==> src/rtl/clock_div_pkg.sv <==
// Shared definitions for the multi-channel clock divider:
// reset divisor, select-width helper and config request bundle.
package clock_div_pkg;

  localparam int RESET_DIV_DEFAULT = 100000;
  localparam int MAX_CW = 8;
  localparam int MAX_WIDTH = 32;

  function automatic int chan_width(input int channels);
    return (channels > 1) ? $clog2(channels) : 1;
  endfunction

  typedef struct packed {
    logic [MAX_CW-1:0]    chan;
    logic [MAX_WIDTH-1:0] div;
    logic                 sync;
  } cfg_req_t;

endpackage

==> src/rtl/clock_div_channel.sv <==
// One divider channel: count/divisor registers and
// registered tick / div_clock decode of the next state.
module clock_div_channel
  import clock_div_pkg::*;
#(
  parameter int WIDTH     = 17,
  parameter int RESET_DIV = RESET_DIV_DEFAULT
) (
  input  logic             clock,
  input  logic             reset,
  input  logic             enable,
  input  logic             load,
  input  logic [WIDTH-1:0] load_div,
  input  logic             apply,
  input  logic [WIDTH-1:0] apply_div,
  output logic             apply_ok,
  output logic             tick,
  output logic             div_clock
);

  logic [WIDTH-1:0] count;
  logic [WIDTH-1:0] div;
  logic [WIDTH-1:0] count_n;
  logic [WIDTH-1:0] div_n;
  logic [WIDTH:0]   half_n;
  logic             terminal;
  logic             tick_n;
  logic             high_n;
  logic             refresh;

  assign terminal = enable && (div != '0)
                 && (count == div - WIDTH'(1));

  // A parked update may land at wrap, or at once on
  // a disabled channel that would otherwise never wrap.
  assign apply_ok = terminal || (div == '0);

  // Immediate load beats a parked apply, which beats
  // normal counting; a load also restarts phase.
  always_comb begin
    count_n = count;
    div_n   = div;
    if (load) begin
      div_n   = load_div;
      count_n = '0;
    end else if (apply) begin
      div_n   = apply_div;
      count_n = '0;
    end else if (enable && (div != '0)) begin
      count_n = terminal ? '0 : count + WIDTH'(1);
    end
  end

  // Output decode of the state the registers take next,
  // so the flops line up with count with no extra lag.
  always_comb begin
    half_n = ({1'b0, div_n} + (WIDTH+1)'(1)) >> 1;
    high_n = (div_n != '0)
          && ({1'b0, count_n} < half_n);
    tick_n = enable && (div_n != '0)
          && (count_n == div_n - WIDTH'(1));
    refresh = enable || load || apply;
  end

  // Channel state and registered outputs.
  always_ff @(posedge clock or posedge reset) begin
    if (reset) begin
      count     <= '0;
      div       <= WIDTH'(RESET_DIV);
      tick      <= 1'b0;
      div_clock <= 1'b0;
    end else begin
      count <= count_n;
      div   <= div_n;
      tick  <= tick_n;
      if (refresh) div_clock <= high_n;
    end
  end

endmodule

==> src/rtl/clock_div_multi.sv <==
// Multi-channel programmable divider: config handshake,
// single deferred-update slot and the channel array.
module clock_div_multi
  import clock_div_pkg::*;
#(
  parameter  int CHANNELS  = 2,
  parameter  int WIDTH     = 17,
  parameter  int RESET_DIV = RESET_DIV_DEFAULT,
  localparam int CW        = chan_width(CHANNELS)
) (
  input  logic                clock,
  input  logic                reset,
  input  logic                enable,
  input  logic                cfg_valid,
  output logic                cfg_ready,
  input  logic [CW-1:0]       cfg_chan,
  input  logic [WIDTH-1:0]    cfg_div,
  input  logic                cfg_sync,
  output logic [CHANNELS-1:0] tick,
  output logic [CHANNELS-1:0] div_clock
);

  cfg_req_t            req;
  cfg_req_t            pend;
  cfg_req_t            pend_n;
  logic                pend_valid;
  logic                pend_valid_n;
  logic                ready_q;
  logic                xfer;
  logic                chan_ok;
  logic                drop;
  logic [CHANNELS-1:0] load;
  logic [CHANNELS-1:0] apply;
  logic [CHANNELS-1:0] apply_ok;
  logic [WIDTH-1:0]    pend_div;
  logic                unused_pend;

  assign cfg_ready   = ready_q;
  assign xfer        = cfg_valid && ready_q;
  assign pend_div    = pend.div[WIDTH-1:0];
  assign unused_pend = ^pend;

  // Pack the incoming request into the shared bundle.
  always_comb begin
    req      = '0;
    req.chan = MAX_CW'(cfg_chan);
    req.div  = MAX_WIDTH'(cfg_div);
    req.sync = cfg_sync;
  end

  // Per-channel select for immediate loads and for the
  // parked update once its channel is ready for it.
  always_comb begin
    load  = '0;
    apply = '0;
    for (int i = 0; i < CHANNELS; i++) begin
      load[i] = xfer && cfg_sync
             && (cfg_chan == CW'(i));
      apply[i] = pend_valid && apply_ok[i]
              && (pend.chan == MAX_CW'(i));
    end
  end

  // Pending slot: fill on a deferred transfer, drain on
  // apply or when it names a channel that does not exist.
  always_comb begin
    chan_ok      = pend.chan < MAX_CW'(CHANNELS);
    drop         = pend_valid && (!chan_ok || (|apply));
    pend_valid_n = pend_valid;
    pend_n       = pend;
    if (drop) begin
      pend_valid_n = 1'b0;
    end else if (xfer && !cfg_sync) begin
      pend_valid_n = 1'b1;
      pend_n       = req;
    end
  end

  // Slot registers; ready trails the slot by one edge.
  always_ff @(posedge clock or posedge reset) begin
    if (reset) begin
      pend_valid <= 1'b0;
      pend       <= '0;
      ready_q    <= 1'b0;
    end else begin
      pend_valid <= pend_valid_n;
      pend       <= pend_n;
      ready_q    <= !pend_valid_n;
    end
  end

  for (genvar g = 0; g < CHANNELS; g++) begin : g_ch
    clock_div_channel #(
      .WIDTH    (WIDTH),
      .RESET_DIV(RESET_DIV)
    ) u_ch (
      .clock    (clock),
      .reset    (reset),
      .enable   (enable),
      .load     (load[g]),
      .load_div (cfg_div),
      .apply    (apply[g]),
      .apply_div(pend_div),
      .apply_ok (apply_ok[g]),
      .tick     (tick[g]),
      .div_clock(div_clock[g])
    );
  end

endmodule

==> config.mk <==
export PLATFORM = ihp-sg13g2
export DESIGN_NAME = clock_div_multi
export DESIGN_NICKNAME = d
export VERILOG_FILES = /design/src/rtl/clock_div_pkg.sv /design/src/rtl/clock_div_channel.sv /design/src/rtl/clock_div_multi.sv
export SDC_FILE = /design/constraint.sdc
export NUM_CORES = 1
export LEC_CHECK = 0
export BUFFER_PORTS_ARGS = -buffer_cell sg13g2_buf_2
export CORE_MARGIN = 25
export CORE_UTILIZATION = 52
export CTS_BUF_LIST = sg13g2_buf_4 sg13g2_buf_8
export DETAILED_ROUTE_END_ITERATION = 10
export GPL_TIMING_DRIVEN = 0
export PLACE_DENSITY = 0.69
export SLEW_MARGIN = 0
export SYNTH_ARGS = -nofsm -noshare
export SYNTH_HDL_FRONTEND = slang
export SYNTH_SLANG_ARGS = --single-unit
==> constraint.sdc <==
create_clock -name clock -period 4.3 [get_ports clock]
set_input_delay 0.43 -clock clock [delete_from_list [all_inputs] [get_ports clock]]
set_output_delay 0.43 -clock clock [all_outputs]
set_load 0.01 [all_outputs]
## Yosys cells after proc, flatten, opt, wreduce, memory -nomap -nowiden

Cells that the tools add are included.

- Word-level logic and storage cells: 82
- Register bits after elaboration: 92
- Output and inout port bits: 5
- Memory bits (writable): 0
- Latch bits: 0
- Memories kept: 0
- Memory bits (read-only): 0

- Add/sub/neg operators: 8
- Shift operators: 0
- Bitwise gates (word level): 2
- Multiplexer cells: 14
- Div/mod/pow operators: 0
- $lt $le $gt $ge: 3
- Reductions and logical operators: 39
- Multipliers: 0
- Eq/ne operators: 4

Operator list:

| operator | count |
|---|---|
| $mux 17 | 12 |
| $eq 17x17->1 | 4 |
| $reduce_bool 17->1 | 4 |
| $sub 17x1->17 const B | 4 |
| $add 17x1->18 const B | 2 |
| $add 17x1->17 const B | 2 |
| $logic_not 17->1 | 2 |
| $lt 17x17->1 | 2 |
| $logic_and 1x1->1 | 20 |
| $logic_not 8->1 | 1 |
| $logic_or 1x1->1 | 7 |
| $logic_not 1->1 | 3 |
| $lt 1x2->1 const B | 1 |
| $mux 1 | 2 |
| $not 1->1 | 2 |
| $reduce_and 2->1 | 1 |
| $reduce_or 2->1 | 1 |

## Logic depth before layout (Yosys ltp)

- Depth after elaboration: 11
- Mapped depth: 26
- Depth with buffers taken out: 19

## Modules after synthesis

From an unflattened synthesis, not the netlist that was laid out.

- Cells, all modules: 1322
- Area, all modules: 17462.6 µm²

Modules (own cells, without submodules):

| module | area an instance (µm²) | instances | cells an instance |
|---|---|---|---|
| clock_div_channel | 7979.2 | 2 | 633 |
| clock_div_multi | 1504.1 | 1 | 56 |

## Worst setup path before layout

OpenSTA, ideal clock, no wires.

- Path kind: register -> register
- From: reg g_ch[0].u_ch.div[3]
- To: reg g_ch[0].u_ch.div_clock
- Arrival: 3.192 ns
- Cell stages (with the launch flop): 27
- Slack: 0.987 ns
- Path buffers: 9
- Cells stage by stage: dfrbpq_1 -> buf_8 -> nor4_2 -> and3_1 -> buf_8 -> nor2b_2 -> nand3b_1 -> a221oi_1 -> nand4_1 -> buf_4 -> buf_16 -> a221oi_1 -> buf_4 -> and4_1 -> buf_8 -> and4_1 -> buf_8 -> and4_1 -> buf_8 -> nand3_1 -> buf_4 -> nor3_2 -> xnor2_1 -> a22oi_1 -> nand2_1 -> or4_1 -> nand3b_1

- Longest elaborated chain between the ends: 11
- Elaborated cells on any way between the ends: 20
- Classes of those cells: 2 x add/sub; 1 x order compare; 1 x eq/ne; 6 x mux; 10 x reduce/logical

Ends and longest elaborated chain:

| item | RTL line | RTL |
|---|---|---|
| start, declared | clock_div_channel.sv:22 | `logic [WIDTH-1:0] div;` |
| start signal, assigned | clock_div_channel.sv:69 | `div <= WIDTH'(RESET_DIV);` |
| start signal, assigned | clock_div_channel.sv:74 | `div <= div_n;` |
| $sub 17x1->17 / $reduce_bool 17->1 (equally long branches) | clock_div_channel.sv:32, clock_div_channel.sv:31 |  |
| $eq 17x17->1 / $logic_and 1x1->1 (equally long branches) | clock_div_channel.sv:32, clock_div_channel.sv:31 |  |
| $logic_and 1x1->1 | clock_div_channel.sv:32 | `&& (count == div - WIDTH'(1));` |
| $logic_or 1x1->1 (*) | clock_div_channel.sv:36 | `assign apply_ok = terminal \|\| (div == '0);` |
| $logic_and 1x1->1 (*) | clock_div_multi.sv:59 | `apply[i] = pend_valid && apply_ok[i]` |
| $logic_and 1x1->1 (*) | clock_div_multi.sv:60 | `&& (pend.chan == MAX_CW'(i));` |
| $mux 17 (*) | clock_div_channel.sv:46 | `end else if (apply) begin` |
| $mux 17 (*) | clock_div_channel.sv:43 | `if (load) begin` |
| net g_ch[0].u_ch.div_n[0] | clock_div_channel.sv:24 | `logic [WIDTH-1:0] div_n;` |
| $add 17x1->18 | clock_div_channel.sv:57 | `half_n = ({1'b0, div_n} + (WIDTH+1)'(1)) >> 1;` |
| $lt 17x17->1 | clock_div_channel.sv:59 | `&& ({1'b0, count_n} < half_n);` |
| $logic_and 1x1->1 (*) | clock_div_channel.sv:59 |  |
| end signal, assigned | clock_div_channel.sv:76 | `if (refresh) div_clock <= high_n;` |
| end, declared | clock_div_channel.sv:18 | `output logic div_clock` |

The timed path passes the listed nets; every way through them passes the cells marked *.
A chain may end at the register's enable or synchronous reset.

## Worst setup path after layout

- From: reg g_ch[0].u_ch.div[2]
- To: reg g_ch[0].u_ch.div_clock

The elaborated chain is that of the path after synthesis.

==> results.py <==
metrics = {
    "detailed_routing": {
        "drt_iter0_drc": 610,
        "wl_metal2_mm": 17.3,
        "first_pass_iters": 5,
        "wl_metal3_mm": 13.0,
        "num_vias": 8129,
        "wl_metal4_mm": 1.45,
        "wirelength_mm": 31.8,
        "post_drt_via_cell_ratio": 6.60,
        "antenna_left": 0,
        "drc_errors": 0,
        "wl_per_cell_um": 25.8,
    },
    "floorplan": {
        "design.core.area_um2": 28400,
        "io_pins": 28,
        "die_h_um": 222,
        "die-area_um2": 49100,
        "tap_cells": 0,
        "std_cell_rows": 44,
        "initial_core_util": 0.538,
        "die_x_um": 222,
    },
    "grt": {
        "grt_pass1_vias": 7788,
        "grt_pass1_wl_mm": 49.5,
        "track_usage": 0.0865,
        "antenna_found_initial": 0,
        "overflow": 0,
        "grt_max_degree": 17,
    },
    "cts": {
        "clk_latency_ns": 0.24,
        "clkSlewWorstSetupHoldPaths_ns": 0.03,
        "h-tree-depth": 4,
        "clockBufferDepth": 2,
        "ctsRootBufferMaster": "buf_8",
        "cts_tree": "done",
        "cts.sinks": 92,
        "numCtsBuffers": 17,
        "holdBufCountCts": 0,
    },
    "setup_path": {
        "crit_path_max_incr_delay_ns": 0.22,
        "start_kind": "flip-flop",
        "worstPathRequired_ns": 4.42,
        "crit_type": "flip-flop to flip-flop",
        "critical_path_arrival_ns": 4.16,
        "cp_slowest_cell": "or4_1",
        "r2r_start": "g_ch[0].u_ch.div[2]$_DFF_PP0_",
        "crit_fanout": 8,
        "crit_start": "g_ch[0].u_ch.div[2]$_DFF_PP0_",
        "crit_path_end_kind": "flip-flop",
        "path_common_cell": "buf_8",
    },
    "placement": {
        "gp_congestion": 0.465,
        "placed_cells": 1209,
        "portBuffers": 27,
        "placed_cell_area_um2": 15900,
        "post-dp-hpwl_mm": 25.6,
    },
    "layout": {
        "multi_input_area_um2": 9330,
        "drive_above_1_share": 0.0909,
        "ff_latch_area_um2": 4510,
        "layout_commonest_cell": "buf_1",
        "diodes": 0,
        "fin_area_um2": 16300,
        "fin_nets": 1253,
        "area_delta_synth_final_pct": 6.61,
        "n_fill_cell": 1639,
        "mostFrequentLayoutCells": "buf_1 (109), nor2_1 (105), dfrbpq_1 (92), nand2_1 (81), o21ai_1 (79)",
        "finalNonFillerCells": 1232,
    },
    "yosys": {
        "syn_avg_cell_area_um2": 13.4,
        "ys_ff_latch": 92,
        "yosysWarnings": 1,
        "yosysUniqueCellTypes": 37,
        "postSynthCellCount": 1138,
        "syn_area_um2": 15300,
        "ys_seq_area_frac": 0.295,
        "synth-main-ff-cell": "dfrbpq_1",
        "syn-num-nets": 1161,
    },
    "sta": {
        "timing.final.crit_period_ns": 4.04,
        "setup_tns_ns": 0,
        "tightestPinTransition_ns": 0.386,
        "post-route-period-util": 0.940,
        "slew_headroom": 0.846,
        "slew_violations": 0,
        "hold_viol": 0,
        "skew_ns": 0.0122,
        "drv_fanout": 1,
        "finalSetupViolations": 0,
        "fmax_mhz": 247,
        "rsz0062_at_grt": "false",
    },
    "status": {
        "violations": "max-fanout violations",
        "status": "finished, violations left",
    },
    "power_and_ir_drop": {
        "p_leak_nw": 827,
        "vdd_drop_max_mv": 3.67,
        "power_density_nw_per_um2": 221,
    },
    "min_path": {
        "hold_path.class": "flip-flop to flip-flop",
        "hp-start": "pend[8]$_DFFE_PP0P_",
    },
    "job": {
        "cap_violations": 0,
    },
}
[synth_stat cells, types with 4 or more instances]
master	count	area [um2]
nor4_1	15	163
nor3_2	5	81.6
buf_4	11	160
nor4_2	8	174
inv_1	72	392
nand2_1	81	588
nand3b_1	12	152
mux2_1	55	998
and2_1	36	327
nand2_2	4	43.5
nor2b_1	15	136
or2_1	20	181
and4_1	10	145
buf_8	9	212
nand4_1	25	272
a21oi_1	52	472
a21oi_2	4	58.1
or3_1	16	203
and3_1	9	114
or4_1	10	145
nand3_1	50	454
a22oi_1	21	228
dfrbpq_1	92	4510
nand2b_1	28	254
xnor2_1	71	1030
o21ai_1	79	717
xor2_1	28	406
a21o_1	24	305
buf_2	19	172
nor2_1	105	762
nor3_1	56	508
buf_1	64	464
a221oi_1	26	377
[sequential cells by signal, indices dropped and copies added, names as in the netlist]
name                 flops
cfg_ready                1
g_ch.u_ch.count         34
g_ch.u_ch.div           34
g_ch.u_ch.div_clock      2
g_ch.u_ch.tick           2
pend                    18
pend_valid               1
[power by group]
group          switching, mW  internal (mW)
sequential             0.146           1.47
clock                  0.237          0.291
combinational          0.821          0.640
total                   1.20           2.40
[worst paths after layout]
| check | slack (ns) | to | cells after the start |
|---|---|---|---|
| setup / recovery | 0.26 | g_ch[0].u_ch.div_clock$_DFFE_PP0P_ | 29 |
| min in group asynchronous | 0.67 | g_ch[1].u_ch.div[1]$_DFF_PP0_ | 3 |
| hold / removal | 0.29 | pend[8]$_DFFE_PP0P_ | 2 |
| max in group asynchronous | 3.17 | g_ch[0].u_ch.div[13]$_DFF_PP0_ | 5 |
| setup reg to reg | 0.26 | g_ch[0].u_ch.div_clock$_DFFE_PP0P_ | 29 |
| hold reg to reg | 0.29 | pend[8]$_DFFE_PP0P_ | 2 |
[routing by layer]
layer / part of all wire / vias up / GRT usage
Metal2: 0.55 / 3749 / 0.229
Metal5: 0 / - / 0
Metal1: - / 4163 / -
Metal3: 0.41 / 217 / 0.126
Metal4: 0.046 / 0 / 0.00235
[layout make-up]
cell class,instances,share of cell area
clock inverters,4,0.00133
inverters,75,0.0256
plain buffers,104,0.0646
repair buffers,73,0.0356
flip-flops and latches,92,0.276
multi-input cells,867,0.572
clock buffers,17,0.0246
[timing repair]
| action | in CTS | in global routing |
|---|---|---|
| setup buffers | 0 | 2 |
| endpoints found under the setup margin | 0 | 1 |
| gates resized for setup | 0 | 2 |
[per-stage QoR]
stage	util	power (mW)	setup slack, ns	hold slack (ns)
4_1_cts	0.573	3.60	0.153	0.287
3_3_place_gp	0.547	3.02	0.489	0.274
3_5_place_dp	0.558	3.06	0.182	0.277
5_1_grt	0.574	3.82	0.0128	0.313
6_report	0.574	3.61	0.258	0.292
2_1_floorplan	-	2.74	0.987	0.263
[worst max-delay path, delay by kind of cell (launching register included)]
kind / cells / cell delay (ns)
flops: 1 / 0.18
simple gates: 13 / 1.86
compound gates: 3 / 0.52
buf+inv: 12 / 1.27
xor+xnor: 1 / 0.09
[cell families (layout without fill, tap and decap cells)]
kind of cell / Yosys count / after routing / share of synthesized area
flops: 92 / 92 / 0.295
buf+inv: 179 / 273 / 0.0962
simple gates: 507 / 507 / 0.309
mux: 55 / 55 / 0.0652
xor+xnor: 99 / 99 / 0.0939
compound gates: 206 / 206 / 0.141
Power figures use the tool's default switching activity.
